`config.mk`:
```
export PLATFORM = asap7
export DESIGN_NAME = etcpu_boot_ctrl
export DESIGN_NICKNAME = d
export VERILOG_FILES = /design/src/rtl/etcpu_boot_ctrl.sv
export SDC_FILE = /design/constraint.sdc
export NUM_CORES = 1
export LEC_CHECK = 0
export ABC_CLOCK_PERIOD_IN_PS = 470
export BUFFER_PORTS_ARGS = -buffer_cell BUFx2_ASAP7_75t_R
export CAP_MARGIN = 0
export CORE_MARGIN = 1
export CORE_UTILIZATION = 51
export CORNER = TC
export DETAILED_ROUTE_END_ITERATION = 7
export GPL_ROUTABILITY_DRIVEN = 0
export PLACE_DENSITY = 0.78
export SYNTH_ARGS = -nofsm -noshare
export SYNTH_HDL_FRONTEND = slang
export SYNTH_SLANG_ARGS = --single-unit
```
`constraint.sdc`:
```
# times in ps, capacitances in fF
create_clock -name clk -period 470 [get_ports clk]
set_input_delay 70.5 -clock clk [delete_from_list [all_inputs] [get_ports clk]]
set_output_delay 70.5 -clock clk [all_outputs]
set_load 5 [all_outputs]
```
`src/rtl/etcpu_boot_ctrl.sv`:
```
// etcpu_boot_ctrl: boot sequencer. Streams a program into instruction memory
// over a valid/ready handshake, holds the CPU in reset while loading and for
// HOLD_CYC cycles afterwards, then releases it.
// Optional feature macro: ETCPU_BOOT_CKSUM_EN. When it is defined, the block
// compares a modulo sum of the loaded words against exp_cksum before releasing
// the CPU.
//
// state | meaning
// IDLE  | no image loaded, or the last boot failed; CPU held in reset
// LOAD  | accepting words and writing them to instruction memory
// HOLD  | load complete; settle countdown with CPU still in reset
// RUN   | CPU released; a new boot_start reloads
module etcpu_boot_ctrl #(
  parameter int DAT_W    = 32,
  parameter int ADD_W    = 32,
  parameter int DEPTH    = 32,
  parameter int HOLD_CYC = 4
) (
  input  logic             clk,
  input  logic             rst_n,
  input  logic             boot_start,
  input  logic [ADD_W-1:0] prog_len,
  input  logic             ld_vld,
  input  logic [DAT_W-1:0] ld_dat,
`ifdef ETCPU_BOOT_CKSUM_EN
  input  logic [DAT_W-1:0] exp_cksum,
  output logic             cksum_err,
`endif
  output logic             ld_rdy,
  output logic             inst_mem_wr_wen,
  output logic [ADD_W-1:0] inst_mem_wr_addr,
  output logic [DAT_W-1:0] inst_mem_wr_dat,
  output logic             rst_n_cpu,
  output logic             busy,
  output logic             done,
  output logic             err
);

  localparam int HC_W = (HOLD_CYC < 2) ? 1 : $clog2(HOLD_CYC + 1);

  typedef enum logic [1:0] {S_IDLE, S_LOAD, S_HOLD, S_RUN} state_t;

  state_t           state, state_nxt;
  logic [ADD_W-1:0] cnt;
  logic [ADD_W-1:0] len_q;
  logic [HC_W-1:0]  hold_cnt;
  logic             start_ok, len_ok, accept_good, accept_bad;
  logic             hs, last_hs, hold_end, cksum_bad;

`ifdef ETCPU_BOOT_CKSUM_EN
  logic [DAT_W-1:0] sum;
`endif

  // State register
  always_ff @(posedge clk) begin
    if (!rst_n) state <= S_IDLE;
    else        state <= state_nxt;
  end

  // Handshake/acceptance decode and next-state logic
  always_comb begin
    state_nxt   = state;
    ld_rdy      = (state == S_LOAD);
    start_ok    = boot_start && ((state == S_IDLE) || (state == S_RUN));
    len_ok      = (prog_len != '0) && (prog_len <= ADD_W'(DEPTH));
    accept_good = start_ok && len_ok;
    accept_bad  = start_ok && !len_ok;
    hs          = ld_rdy && ld_vld;
    last_hs     = hs && (cnt == len_q - ADD_W'(1));
    hold_end    = (state == S_HOLD) && (hold_cnt == HC_W'(1));
`ifdef ETCPU_BOOT_CKSUM_EN
    cksum_bad   = hold_end && (sum != exp_cksum);
`else
    cksum_bad   = 1'b0;
`endif
    case (state)
      S_IDLE, S_RUN: begin
        if (accept_good)     state_nxt = S_LOAD;
        else if (accept_bad) state_nxt = S_IDLE;
      end
      S_LOAD: if (last_hs) state_nxt = S_HOLD;
      S_HOLD: if (hold_end) state_nxt = cksum_bad ? S_IDLE : S_RUN;
      default: state_nxt = S_IDLE;
    endcase
  end

  // Registered outputs; busy/rst_n_cpu follow the state being entered
  always_ff @(posedge clk) begin
    if (!rst_n) begin
      busy             <= 1'b0;
      rst_n_cpu        <= 1'b0;
      done             <= 1'b0;
      err              <= 1'b0;
      inst_mem_wr_wen  <= 1'b0;
      inst_mem_wr_addr <= '0;
      inst_mem_wr_dat  <= '0;
    end else begin
      busy            <= (state_nxt == S_LOAD) || (state_nxt == S_HOLD);
      rst_n_cpu       <= (state_nxt == S_RUN);
      done            <= (state == S_HOLD) && (state_nxt == S_RUN);
      inst_mem_wr_wen <= hs;
      if (hs) begin
        inst_mem_wr_addr <= cnt;
        inst_mem_wr_dat  <= ld_dat;
      end
      if (accept_bad)       err <= 1'b1;
      else if (accept_good) err <= 1'b0;
    end
  end

  // Word counter, latched length and settle down-counter
  always_ff @(posedge clk) begin
    if (!rst_n) begin
      cnt      <= '0;
      len_q    <= '0;
      hold_cnt <= '0;
    end else begin
      if (accept_good) begin
        cnt   <= '0;
        len_q <= prog_len;
      end else if (hs) begin
        cnt <= cnt + ADD_W'(1);
      end
      if (last_hs)               hold_cnt <= HC_W'(HOLD_CYC);
      else if (state == S_HOLD)  hold_cnt <= hold_cnt - HC_W'(1);
    end
  end

`ifdef ETCPU_BOOT_CKSUM_EN
  // Running sum of accepted words and sticky mismatch flag
  always_ff @(posedge clk) begin
    if (!rst_n) begin
      sum       <= '0;
      cksum_err <= 1'b0;
    end else begin
      if (accept_good) sum <= '0;
      else if (hs)     sum <= sum + ld_dat;
      if (cksum_bad)   cksum_err <= 1'b1;
    end
  end
`endif

endmodule
```
-- Word level (Yosys, flattened, before mapping)
Cells that the tools add are included.
- bits in registers: 138
- bits in latches: 0
- memory bits (writable): 0
- ROM bits: 0
- input port bits: 68
- word-level logic and storage cells: 52
- memories kept: 0
- add/sub/neg operators: 3
- multipliers: 0
- divide/modulo/power cells: 0
- order comparisons: 1
- equality and inequality tests: 8
- shift operators: 0
- muxes and demuxes: 9
- bitwise operators: 1
- reductions and logical operators: 18
- operators with widths (operator ; count):
    $add A32 B1 Y32 const B ; 1
    $eq A32 B32 Y1 ; 1
    $le A32 B6 Y1 const B ; 1
    $reduce_bool A32 Y1 ; 1
    $sub A32 B1 Y32 const B ; 1
    $eq A2 B2 Y1 const B ; 4
    $logic_and A1 B1 Y1 ; 8
    $mux W2 ; 4
    $mux W3 ; 2
    $pmux W2 S3 ; 1
    $reduce_or A2 Y1 ; 3
    $eq A2 B1 Y1 const B ; 2
    $reduce_bool A2 Y1 ; 2
    $eq A3 B1 Y1 const B ; 1
    $sub A3 B1 Y3 const B ; 1
    $logic_not A2 Y1 ; 1
    $logic_or A1 B1 Y1 ; 2
    $mux W1 ; 2
    $logic_not A1 Y1 ; 1
    $not A1 Y1 ; 1

-- Longest topological paths before layout
Gate-level depths: netlist of run 1.
- depth in word-level cells: 9
- mapped depth: 10
- gate-level depth less buffers: 8

-- Worst setup path before layout of run 1
Ideal clock, no wire load.
- kind: flip-flop to flip-flop
- start point: register cnt[7]
- end point: register cnt[31]
- arrival time: 454.6 ps
- setup slack: 0.5 ps
- cell stages (with the launch flop): 10
- period minus slack after synthesis: 469.5 ps
- cell sequence: DFFHQNx1 > OR4x1 > OR3x1 > OR5x1 > OR5x1 > OR5x1 > BUFx3 > OR5x1 > XOR2x2 > AND2x4
- cells in the longest elaborated chain, start to end: 1
- ends and longest elaborated chain (what ; line ; source):
    from (decl) ; 44 ; logic [ADD_W-1:0] cnt;
    from (signal assigned) ; 122 ; cnt <= cnt + ADD_W'(1);
    $add A32 B1 Y32 ; 122 ;
No other way between the ends.
A chain may end at the register's enable or synchronous reset.

-- Worst setup path in the final report of run 1
- start point: register cnt[7]
- end point: register cnt[30]
Same word-level chain as after synthesis.

==> run summary, run 1 <==
The fraction of M3 tracks used by global routing is 17.6%, and the global-route M2 utilization is 19.1%. Clock-pin slew was measured on the worst setup and hold paths at 15 ps. STA classifies the critical path startpoint as a flip-flop. The number of core rows was 50; the relative slew slack was 16.1%. Setup repair after global routing left no endpoint under its margin. The ratio of cells with drive above 1 in the final layout is 44.9%, and the starting DRC count in detailed routing is 174.

For this configuration, the core starts out at a cell density of 52.2%. The adder-cell share of the synthesized area was 0%. The share of the synthesized netlist area taken by xor and xnor gates is 9.49%.

The tree built by TritonCTS fans out to 138 sinks. The x dimension of the die works out to 15.7 µm. The longest clock path from root to sink contains 2 buffers. The count of different cell masters after synthesis is 28, and the combined flip-flop and latch cell area is 40.2 µm². The area of placed instances came out at 107 µm². The logs give 0 for the count of cells resized by post-cts repair and 1790 µm for the final wirelength. Time the worst path needs with I/O delays and setup: 445 ps.

The critical path's slowest cell was OR5x1_ASAP7_75t_R. Synthesis produced a netlist whose cell count is 731. The net count of the finished layout is 923. The filler cell count is 951. The top fanout value on the critical path is 6, and the endpoint required time on the critical path is 538 ps. The flow ran to the end, and the final reports show no timing, DRC or antenna violations. For the area occupied by multi-input gates, the log shows 48.1 µm². The tool flagged a number of max-cap violations equal to 0. The number of clock buffers inserted by TritonCTS was 17. The total via count in the routed design came out at 6627.

The first global-routing pass estimated 2850 µm of wire. The share of the cycle needed by the critical path after routing was 94.6%; the timing-limited maximum frequency was 2.25 GHz. The y dimension of the die was 15.7 µm. The setup check on the worst reg-to-reg path leaves a slack of 25 ps. At the end of the flow the core is filled with cells to 61.5%. The number of setup buffers added after CTS is 0.

The startpoint identified for the worst register-to-register timing path is cnt[7]. The via count of the first global-routing pass was 6291. The endpoint with the worst hold slack was len_q[0]. The critical path arrival came out at 512 ps. The number of nets with antenna violations after detailed routing was 0; the total power divided by cell area was 6750 nW/µm². Global routing used 8.75% of the available tracks.

Clock latency on the worst-skew pair, taken at its later pin, is 85 ps. The core region is 184 µm². The critical path is of the flip-flop to flip-flop type.

In this run the mean area of a mapped cell was 0.132 µm². Global routing used 2.73% of the available M4 tracks. After synthesis the netlist holds a flip-flop and latch count of 138. VDD sags by at most 2.80 mV. The simple logic cell fraction of the synthesized area was 26.9%; the count of hold buffers inserted by post-cts repair was 0. Final hold analysis gives a worst-case slack of 21.5 ps. The share of the synthesized area in compound gates (AO/OA/AOI/OAI) was 13.6%; the area of the mapped netlist was 96.3 µm².

Among the stages of the critical path, the cell type that occurs most often is OR5x1_ASAP7_75t_R. Traced cell by cell, the critical path runs through OR4x1, OR3x1, OR5x1, OR5x1, OR5x1, BUFx3, OR4x1, NAND2x1, AND3x1. The detailed placer's ending HPWL was 1310 µm; the final clock skew was 8.08 ps. The number of nets handed over by synthesis was 799. In this run the tool buffered the top-level ports with 137 buffer cells.

The main combinational cell family by area after synthesis was simple AND/OR/NAND/NOR gates. The run gives 4 as the first-pass iteration count of the detailed router. After routing, the total negative slack on setup checks comes to 0 ps.

The share of the yosys chip area belonging to registers is 41.8%, and the count of inserted antenna diode cells is 0. STA classifies the critical path endpoint as a flip-flop. The count of final hold-check violations was 0; the total of warnings raised by yosys was 1. Dividing the detail-routed wire length by the instance count gives 1.85 µm. After routing the design area is 113 µm². Entering global routing, the biggest net connects 99 pins. The worst hold path begins at prog_len[0].

The total overflow left after global routing is 0. The root buffer cell chosen for the clock tree is BUFx4_ASAP7_75t_R. For the pin with the worst max-slew slack, the measured transition is 268 ps. For this run, design rule violations remaining after detail routing come to 0. The run gives 0 as the max-slew violation count. Setup violations remaining at the end of the flow were counted as 0. The total I/O pin count is 138, and the maximum single-stage delay on the critical path is 65 ps.

The number of stages on the worst hold path is 2, and the number of H-tree levels is 4. TritonCTS built the clock tree. The worst register-to-register path ends at cnt[30].

The post-synthesis to final-layout area growth is 17.7%, and the leakage power total is 0.125 µW. Dividing the detail-routed via count by the number of cells gives 6.85. Class of the tightest hold or removal check: input pin to flip-flop.

After global routing, the most crowded layer is M2. The worst-case reg-to-reg path depth came out at 9. The floorplan step defined a die boundary enclosing 248 µm².
-- through the flow --
stage	setup slack [ps]	power, µW	std cells
3_3_place_gp	33.0	379	936
6_report	25.3	765	968
3_5_place_dp	29.1	379	936
5_1_grt	15.4	780	968
2_1_floorplan	0.533	368	731
4_1_cts	25.1	768	968
-- area by class of cell --
cell class                      count  share of cell area [%]
Clock buffer                       28                    5.07
Clock inverter                      4                   0.334
Inverter                           91                    3.51
Multi-Input combinational cell    449                    42.5
Sequential cell                   138                    35.5
Tap cell                          100                    2.57
Timing Repair Buffer              158                    10.5
-- critical path: cells and delay by family (launching register included) --
| family | cells | cell delay (ps) |
|---|---|---|
| buffers and inverters | 1 | 29 |
| AND/OR/NAND/NOR | 8 | 343 |
| flip-flops | 1 | 54 |
-- where the power goes --
group          leakage, µW  switching, µW  internal [µW]
Combinational       0.0855           9.54           9.10
Sequential          0.0302          0.137            349
Clock              0.00900            141            256
Total                0.125            151            614
-- cells by family after synthesis --
family,count (synthesis)
xor gates and xnor gates,57
AOI/OAI and AO/OA,112
DFF,138
buffers and inverters,144
and+or+nand+nor,280
-- registers in the layout, summed over array words and instances (netlist names) --
signal            flops
cnt                  32
inst_mem_wr_addr     32
inst_mem_wr_dat      32
len_q                32
hold_cnt              3
state                 2
busy                  1
done                  1
err                   1
inst_mem_wr_wen       1
rst_n_cpu             1
-- how the worst max path moves through the flow --
| stage | startpoint | endpoint | cells past startpoint |
|---|---|---|---|
| 6_report | cnt[7] | cnt[30] | 9 |
| 5_1_grt | cnt[7] | cnt[30] | 9 |
| 4_1_cts | cnt[7] | cnt[30] | 9 |
| 3_5_place_dp | cnt[8] | cnt[30] | 9 |
| 3_3_place_gp | cnt[8] | cnt[30] | 9 |
| 2_1_floorplan | cnt[7] | cnt[31] | 9 |
-- per-layer routing --
layer,up-vias,routed length [µm]
M1,2701,-
M7,-,0
M2,3489,700
M6,0,0
M5,0,105
M3,326,850
M4,111,137
-- Yosys cell counts --
| cell type | count | area, µm² |
|---|---|---|
| AO221x1_ASAP7_75t_R | 3 | 0.437 |
| OAI21x1_ASAP7_75t_R | 14 | 1.63 |
| XNOR2x2_ASAP7_75t_R | 35 | 5.61 |
| AND2x2_ASAP7_75t_R | 17 | 1.49 |
| NAND3x1_ASAP7_75t_R | 2 | 0.321 |
| OR3x1_ASAP7_75t_R | 17 | 1.49 |
| AO21x1_ASAP7_75t_R | 7 | 0.612 |
| NOR3x1_ASAP7_75t_R | 2 | 0.321 |
| AOI21x1_ASAP7_75t_R | 5 | 0.583 |
| BUFx4f_ASAP7_75t_R | 1 | 0.117 |
| OA222x2_ASAP7_75t_R | 1 | 0.175 |
| AND5x1_ASAP7_75t_R | 9 | 1.05 |
| OA21x2_ASAP7_75t_R | 9 | 0.919 |
| AND3x1_ASAP7_75t_R | 52 | 4.55 |
| XOR2x2_ASAP7_75t_R | 22 | 3.53 |
| OR2x2_ASAP7_75t_R | 42 | 3.67 |
| INVx1_ASAP7_75t_R | 91 | 3.98 |
| AND2x4_ASAP7_75t_R | 1 | 0.146 |
| AND4x1_ASAP7_75t_R | 21 | 2.14 |
| OR4x1_ASAP7_75t_R | 15 | 1.53 |
| BUFx2_ASAP7_75t_R | 51 | 3.72 |
| AO31x2_ASAP7_75t_R | 2 | 0.467 |
| NAND2x1_ASAP7_75t_R | 57 | 4.99 |
| OA211x2_ASAP7_75t_R | 71 | 8.28 |
| DFFHQNx1_ASAP7_75t_R | 138 | 40.2 |
| BUFx3_ASAP7_75t_R | 1 | 0.0875 |
| NOR2x1_ASAP7_75t_R | 36 | 3.15 |
| OR5x1_ASAP7_75t_R | 9 | 1.05 |
-- cells in the final DEF, fill, tap and decap left out, types with 3 or more instances in the layout --
| master | instances |
|---|---|
| OR3x1_ASAP7_75t_R | 17 |
| BUFx24_ASAP7_75t_R | 3 |
| OR4x1_ASAP7_75t_R | 15 |
| AOI21x1_ASAP7_75t_R | 5 |
| XNOR2x2_ASAP7_75t_R | 35 |
| BUFx2_ASAP7_75t_R | 138 |
| OAI21x1_ASAP7_75t_R | 14 |
| OR5x1_ASAP7_75t_R | 9 |
| OA21x2_ASAP7_75t_R | 9 |
| OA211x2_ASAP7_75t_R | 71 |
| XOR2x2_ASAP7_75t_R | 22 |
| AND2x2_ASAP7_75t_R | 17 |
| OR2x2_ASAP7_75t_R | 42 |
| AND5x1_ASAP7_75t_R | 9 |
| AO221x1_ASAP7_75t_R | 3 |
| BUFx4f_ASAP7_75t_R | 5 |
| NAND2x1_ASAP7_75t_R | 57 |
| INVx1_ASAP7_75t_R | 91 |
| AND3x1_ASAP7_75t_R | 52 |
| NOR2x1_ASAP7_75t_R | 36 |
| DFFHQNx1_ASAP7_75t_R | 138 |
| BUFx3_ASAP7_75t_R | 19 |
| AO21x1_ASAP7_75t_R | 7 |
| AND4x1_ASAP7_75t_R | 21 |
| BUFx10_ASAP7_75t_R | 18 |
No activity file was read; power rests on OpenSTA's default activity.
==> run 2: changes to the inputs <==
--- a/config.mk
+++ b/config.mk
@@ -5,15 +5,16 @@
 export SDC_FILE = /design/constraint.sdc
 export NUM_CORES = 1
 export LEC_CHECK = 0
+export ABC_AREA = 1
 export ABC_CLOCK_PERIOD_IN_PS = 470
 export BUFFER_PORTS_ARGS = -buffer_cell BUFx2_ASAP7_75t_R
 export CAP_MARGIN = 0
 export CORE_MARGIN = 1
-export CORE_UTILIZATION = 51
+export CORE_UTILIZATION = 53
 export CORNER = TC
 export DETAILED_ROUTE_END_ITERATION = 7
 export GPL_ROUTABILITY_DRIVEN = 0
-export PLACE_DENSITY = 0.78
+export PLACE_DENSITY = 0.79
 export SYNTH_ARGS = -nofsm -noshare
 export SYNTH_HDL_FRONTEND = slang
 export SYNTH_SLANG_ARGS = --single-unit
==> run summary, run 2 <==
The count of buffers inserted at the top-level ports was 137. The deepest clock path buffer count was 2; the overall fraction of global-route tracks in use was 9.89%. By area the synthesized netlist is led by DFFHQNx1_ASAP7_75t_R (33%), OA21x2_ASAP7_75t_R (12%), NAND2x1_ASAP7_75t_R (8.4%).

In the routed design, unresolved DRC markers number 0. Critical hold path startpoint: prog_len[0]. Fraction of synthesis flops using an asynchronous set or reset pin: 0%. The count of hold buffers inserted by post-cts repair is 0, and the ratio of cells with drive above 1 in the final layout is 35.9%. The starting DRC count in detailed routing is 151.

The startpoint of the worst-slack reg-to-reg timing path was len_q[1]. Post-CTS repair changed the size of 0 cells. The area of placed instances was 133 µm²; the total power divided by cell area was 5300 nW/µm². Entering global routing, the biggest net connects 79 pins. The x dimension of the die was 17.1 µm; the reported net switching power was 198 µW. Before antenna repair, the detailed router went through 3 iterations. The path with the worst hold slack has its endpoint at len_q[0]. Final clock skew: 5.59 ps.

VDD sags by at most 2.67 mV. The routed design has 2400 µm of wire. Number of nets with antenna violations after detailed routing: 0.

Data on the critical path is required at its endpoint by 537 ps. Row generation in the floorplan step produced 55 rows. Relative slew slack: 35.9%. The later pin in the worst-skew pair is clocked with a latency of 85 ps.

The first global-routing pass estimated 3870 µm of wire. The number of H-tree levels was 4; the post-synthesis to final-layout area growth was 15.1%. The most numerous cell type found on the critical path is NAND2x2_ASAP7_75t_R. The worst hold path was traced through 2 stages. The total of max-cap violations was 0. The clock net sink count is 138.

The run finished with clean final reports. The cell sitting at the root of the clock tree is a BUFx4_ASAP7_75t_R. Mean number of vias per cell: 6.70. The run gives 0 as the setup-violating endpoint count in the final report.

In this run the worst setup path begins at len_q[1]. Along the worst path, the maximum fanout reaches 7. The HPWL after detailed placement is 1870 µm. The leakage power total was 0.139 µW; the count of inserted antenna diode cells was 0. The share of the yosys chip area belonging to registers was 33.2%.

In the synthesized netlist, the cells that appear most often are INVx1_ASAP7_75t_R (188), DFFHQNx1_ASAP7_75t_R (138), OA21x2_ASAP7_75t_R (137). Among all flip-flop cells after synthesis, the most frequent one is DFFHQNx1_ASAP7_75t_R. The final critical path takes up 86.7% of the cycle. The largest individual stage delay along the critical path comes from the cell DFFHQNx1_ASAP7_75t_R. The per-cell routed wire length was 1.89 µm; the starting density of the core was 54.2%.

The worst-case reg-to-reg path depth was 14. Clock-pin slew was measured on the worst setup and hold paths at 18 ps. Once the clock tree was built, the setup fixing pass inserted 0 buffers.

Data on the critical path arrives at its endpoint at 474 ps. By instance count, the leading cell after synthesis is INVx1_ASAP7_75t_R. The internal power of the cells totals 542 µW. The maximum single-stage delay on the critical path came out at 77 ps. Clock tree synthesis inserted a total of 17 buffers.

A synthesized cell averages 0.119 µm². Clock network power share: 48.8%. Setup repair after global routing left no endpoint under its margin.

After routing the design area is 140 µm². The smallest clock period supported by the final layout is computed as 407 ps. Area of the mapped netlist: 121 µm². STA classifies the critical path startpoint as a flip-flop. After synthesis, the netlist uses 36 different library cells.

The tools report the total of warnings raised by yosys as 1. In this run, synthesis produced a sequential element count of 138. The final core utilization was 62.4%.

Global routing finished with a remaining overflow of 0. On the final layout, the worst hold slack is 12.7 ps. In this run the critical register-to-register path is captured at busy. In this run the biggest area consumer among cell types represents 33.2% of the synthesized area.

Worst-case register-to-register setup slack: 63 ps. TritonCTS built the clock tree. For this design the top-level I/O count stands at 138. Synthesis produced a netlist whose cell count is 1018. The cell taking the most area after synthesis was DFFHQNx1_ASAP7_75t_R.

Final-stage net count: 1215. Walking the worst path, the cells encountered are NAND2x2, NOR2x2, NAND2x2, NOR2x2, NAND2x2, XOR2x1, NAND2x1, NAND2x2, INVx3, NAND3x2, NOR2x2, OAI21x1, NAND2x1, AOI21x1. At the pin with the least slew margin, the transition time is 205 ps. The library cells used most frequently in the layout, excluding fill and tap cells, are INVx1_ASAP7_75t_R (188), DFFHQNx1_ASAP7_75t_R (138), OA21x2_ASAP7_75t_R (137), BUFx2_ASAP7_75t_R (137), NAND2x1_ASAP7_75t_R (117). The power share of the combinational group came out at 4.2%. The timing-limited maximum frequency came out at 2.46 GHz.

The core region is 224 µm². The count of final hold-check violations came out at 0. The critical setup path kind is flip-flop to flip-flop.

The final route contains 8513 vias. Net switching is 26.7% of the power. The class of the tightest hold or removal check is input pin to flip-flop. Sequential cells burn 47.0% of the power. Leaving out fill and tap cells, the most frequent cell in the layout is INVx1_ASAP7_75t_R. The y dimension of the die is 17.1 µm. The die covers 293 µm².

STA classifies the critical path endpoint as a flip-flop. The via count of the first global-routing pass is 8083, and the setup TNS after final layout is 0 ps. The run gives 0 as the max-slew violation count. When the netlist entered floorplanning its net count stood at 1086.
## run 2: changes by cell type after synthesis, moves of 16 or more
cell and delta:
AND4x1_ASAP7_75t_R -16, AOI21x1_ASAP7_75t_R +34, BUFx2_ASAP7_75t_R -17, INVx1_ASAP7_75t_R +97
NAND2x1_ASAP7_75t_R +60, NAND3x1_ASAP7_75t_R +23, NOR2x1_ASAP7_75t_R +74, OA211x2_ASAP7_75t_R -60
OA21x2_ASAP7_75t_R +128, OR2x2_ASAP7_75t_R -42, XNOR2x2_ASAP7_75t_R -26
## run 2: worst max path at each step
stage	end	slack, ps	depth (start not counted)
5_1_grt	busy	41	15
3_3_place_gp	busy	74	14
2_1_floorplan	busy	86	14
4_1_cts	busy	62	14
6_report	busy	63	14
3_5_place_dp	busy	69	14
## run 2: area by class of cell
class | instances | area (µm²)
inverters | 192 | 8.47
flip-flops and latches | 138 | 40.2
multi-input cells | 651 | 69.8
repair buffers | 147 | 11.0
clock buffers | 17 | 3.37
well taps | 110 | 3.21
clock inverters | 15 | 3.56
fillers | 1137 | 84.1
## run 2: per-stage QoR
stage / power, µW / setup slack [ps] / cells
final: 740 / 62.7 / 1270
after global routing: 752 / 41.0 / 1270
after CTS: 741 / 61.8 / 1270
after detailed placement: 391 / 69.4 / 1238
after global placement: 391 / 73.6 / 1238
after floorplan: 379 / 86.2 / 1018
## run 2: cell families after synthesis
family / synth area share (%)
AND/OR/NAND/NOR: 30.5
XOR/XNOR: 6.26
flip-flops: 33.2
AO/OA/AOI/OAI: 20.8
buffers and inverters: 9.31
## run 2: critical path: cells and delay by family, from the launching register on
family | cells | cell delay (ps)
AOI/OAI and AO/OA | 2 | 27
xor gates and xnor gates | 1 | 32
buffers and inverters | 1 | 11
DFF | 1 | 77
and+or+nand+nor | 10 | 237
## run 2: power by group through the flow
stage / clock network [µW] / registers [µW] / logic, µW
5_1_grt: 373 / 347 / 32.5
4_1_cts: 362 / 348 / 31.1
2_1_floorplan: 0 / 360 / 19.2
3_3_place_gp: 0 / 360 / 30.7
3_5_place_dp: 0 / 360 / 30.9
6_report: 361 / 348 / 31.1
## run 2: per-layer routing
metal	share of wire, %	GRT usage [%]	wire length (µm)
M7	0	0	0
M6	0	0	0
M5	4.0	3.03	97
M4	8.4	2.96	201
M3	48	19.6	1160
M2	39	22.6	942
==> run 3: changes to the inputs <==
--- a/config.mk
+++ b/config.mk
@@ -6,7 +6,7 @@
 export NUM_CORES = 1
 export LEC_CHECK = 0
 export ABC_AREA = 1
-export ABC_CLOCK_PERIOD_IN_PS = 470
+export ABC_CLOCK_PERIOD_IN_PS = 340
 export BUFFER_PORTS_ARGS = -buffer_cell BUFx2_ASAP7_75t_R
 export CAP_MARGIN = 0
 export CORE_MARGIN = 1
==> constraint.sdc (replaced) <==
# times in ps, capacitances in fF
create_clock -name clk -period 340 [get_ports clk]
set_input_delay 51 -clock clk [delete_from_list [all_inputs] [get_ports clk]]
set_output_delay 51 -clock clk [all_outputs]
set_load 5 [all_outputs]
==> run summary, run 3 (synthesized netlist as in run 2, its figures left out) <==
The number of remaining DRC errors came out at 0. The count of nets left with antenna violations once routing finished came out at 0. The critical hold path startpoint is boot_start. Number of core rows: 55. The max-slew violation count was 0; the cell area after layout was 155 µm². The final reports fail on setup timing. The clock arrives with 10.6 ps of skew. The count of buffers inserted at the top-level ports was 137. STA classifies the critical path endpoint as a flip-flop. Mean number of vias per cell: 6.46. The total overflow left after global routing is 0.

Relative to the synthesized area, the layout overhead comes to 27.6%. Counting along the longest clock path gives a buffer depth of 2. For the count of inserted antenna diode cells, the log shows 0. Clock-pin slew was measured on the worst setup and hold paths at 18 ps. The number of stages on the worst hold path came out at 4.

The worst-case reg-to-reg path depth is 14, and the time the worst path needs with I/O delays and setup is 367 ps. Before CTS, the worst setup slack after placement is -28.4 ps. The tree is rooted in a BUFx4_ASAP7_75t_R. The worst register-to-register path begins at len_q[4]. The critical setup path kind is flip-flop to flip-flop. Cells with a size suffix above 1 make up 45.3% of the layout.

The per-cell routed wire length was 1.81 µm. The pre-antenna-repair detailed-routing pass consisted of 4 iterations. The net count of the finished layout is 1379.

The logs give 1036 for the filler cell count and 2000 µm for the detailed placer's ending HPWL. Setup repair after global routing could not meet its margin everywhere. The worst path uses 108% of the clock period.

The largest voltage drop on the vdd net is 3.35 mV, and the critical path arrival is 447 ps. The logs give 2.73 GHz for the timing-limited maximum frequency and 10.7% for the overall fraction of global-route tracks in use. Hold timing on the final database bottoms out at a slack of 5.91 ps. Leading cell type in the layout, fill and taps excluded: INVx1_ASAP7_75t_R. The worst hold path belongs to the class input pin to flip-flop. For the worst setup path, the data required time is 421 ps. Summing all placed instances gives a cell area of 142 µm². The total of max-cap violations was 0.

Entering global routing, the biggest net connects 70 pins. The first global-routing pass estimated 4110 µm of wire. TritonCTS built the clock tree. For hold timing, the worst endpoint is rst_n_cpu.

The tools report the via count of the first global-routing pass as 8798. The capture instance of the worst register-to-register path is busy. The run finished, with violations left. For the clock latency on the worst-skew pair, the log shows 90 ps. The run gives -27 ps as the worst-case register-to-register setup slack.

The total I/O pin count is 138, and the number of H-tree levels is 4. The floorplan step defined a die boundary enclosing 293 µm². The logs give 224 µm² for the core footprint and -26.9 ps for the least setup slack across all paths after layout. The detailed router finished its first iteration with 95 violations. For the relative slew slack, the log shows 55.7%.

The top cell types in the final layout, fill and taps aside, are INVx1_ASAP7_75t_R (183), BUFx2_ASAP7_75t_R (177), OA21x2_ASAP7_75t_R (137), DFFHQNx1_ASAP7_75t_R (137), BUFx3_ASAP7_75t_R (124). The tools report the total via count in the routed design as 9262. The logs give 2600 µm for the final wirelength and 0.170 µW for the leakage power total. Along the worst path, the maximum fanout reaches 6. For this design the ratio of total power to cell area is 6850 nW/µm². Setup violations remaining at the end of the flow were counted as 6. From bottom edge to top edge, the die measures 17.1 µm. The initial utilization of the core area, before any placement, comes to 54.2%.

Measured along the x axis, the die boundary spans 17.1 µm. The transition time at the pin with the least slew margin is 142 ps, and the count of final hold-check violations is 0. The run gives 138 as the clock net sink count. The worst setup path is launched from a flip-flop. TritonCTS created 17 clock buffers.
## run 3: cell count changes in the layout (fill, tap and decap cells not counted), sizes merged
cell	before	now
BUF	164	329
CKINVDC	8	7
## run 3: critical path: stages, from the launching register on
cell	delay, ps
DFFHQNx1_ASAP7_75t_R	62
NAND2x2_ASAP7_75t_R	28
BUFx3_ASAP7_75t_R	25
BUFx3_ASAP7_75t_R	19
NOR3x2_ASAP7_75t_R	23
XOR2x2_ASAP7_75t_R	38
NAND3x1_ASAP7_75t_R	21
NOR2x1_ASAP7_75t_R	19
BUFx3_ASAP7_75t_R	22
NAND3x1_ASAP7_75t_R	17
NOR3x1_ASAP7_75t_R	19
NAND2x1_ASAP7_75t_R	19
AOI21x1_ASAP7_75t_R	17
NAND2x1_ASAP7_75t_R	16
AOI21x1_ASAP7_75t_R	11
## run 3: layer usage
metal  GRT usage (%)  routed length (µm)  vias up
M2              23.9                 983     4878
M5              3.41                 108        0
M3              21.7                1280      471
M6                 0                   0        0
M1                 -                   -     3796
M4              3.03                 227      117
M7                 0                   0        -
## run 3: power by group
part           switching, µW  internal [µW]
Sequential            0.0823            480
Combinational           21.4           32.2
Clock                    254            271
## run 3: metrics by stage
stage	power, µW	setup TNS, ps	utilization [%]	std cells
global route	1080	-191	69.2	1434
CTS	1060	-98.5	67.9	1405
detailed placement	541	-116	63.5	1340
global placement	541	-90.8	63.5	1340
finish	1060	-99.7	69.2	1434
floorplan	525	-135	-	1018
## run 3: worst max-delay path by stage
stage,endpoint,cells after the start,start
6_report,busy,14,len_q[4]
3_3_place_gp,busy,15,len_q[1]
2_1_floorplan,busy,14,len_q[1]
3_5_place_dp,busy,15,len_q[1]
5_1_grt,busy,14,len_q[1]
4_1_cts,busy,14,len_q[3]
## run 3: what timing repair did
| item | 4_1_cts | 5_1_grt |
|---|---|---|
| gates resized for setup | 4 | 12 |
| hold endpoints to repair | 29 | 11 |
| pin swaps | 9 | 25 |
| gates cloned | 0 | 0 |
| setup endpoints to repair | 6 | 32 |
| setup buffers | 4 | 18 |
| hold buffers | 29 | 11 |
## run 3: area by class of cell
| class | instances | area (µm²) | area share, % |
|---|---|---|---|
| clock inverters | 14 | 3.24 | 2.09 |
| repair buffers | 311 | 25.2 | 16.3 |
| flip-flops and latches | 138 | 40.3 | 26.0 |
| clock buffers | 18 | 3.81 | 2.46 |
| inverters | 192 | 8.56 | 5.53 |
| well taps | 110 | 3.21 | 2.07 |
| multi-input cells | 651 | 70.6 | 45.6 |
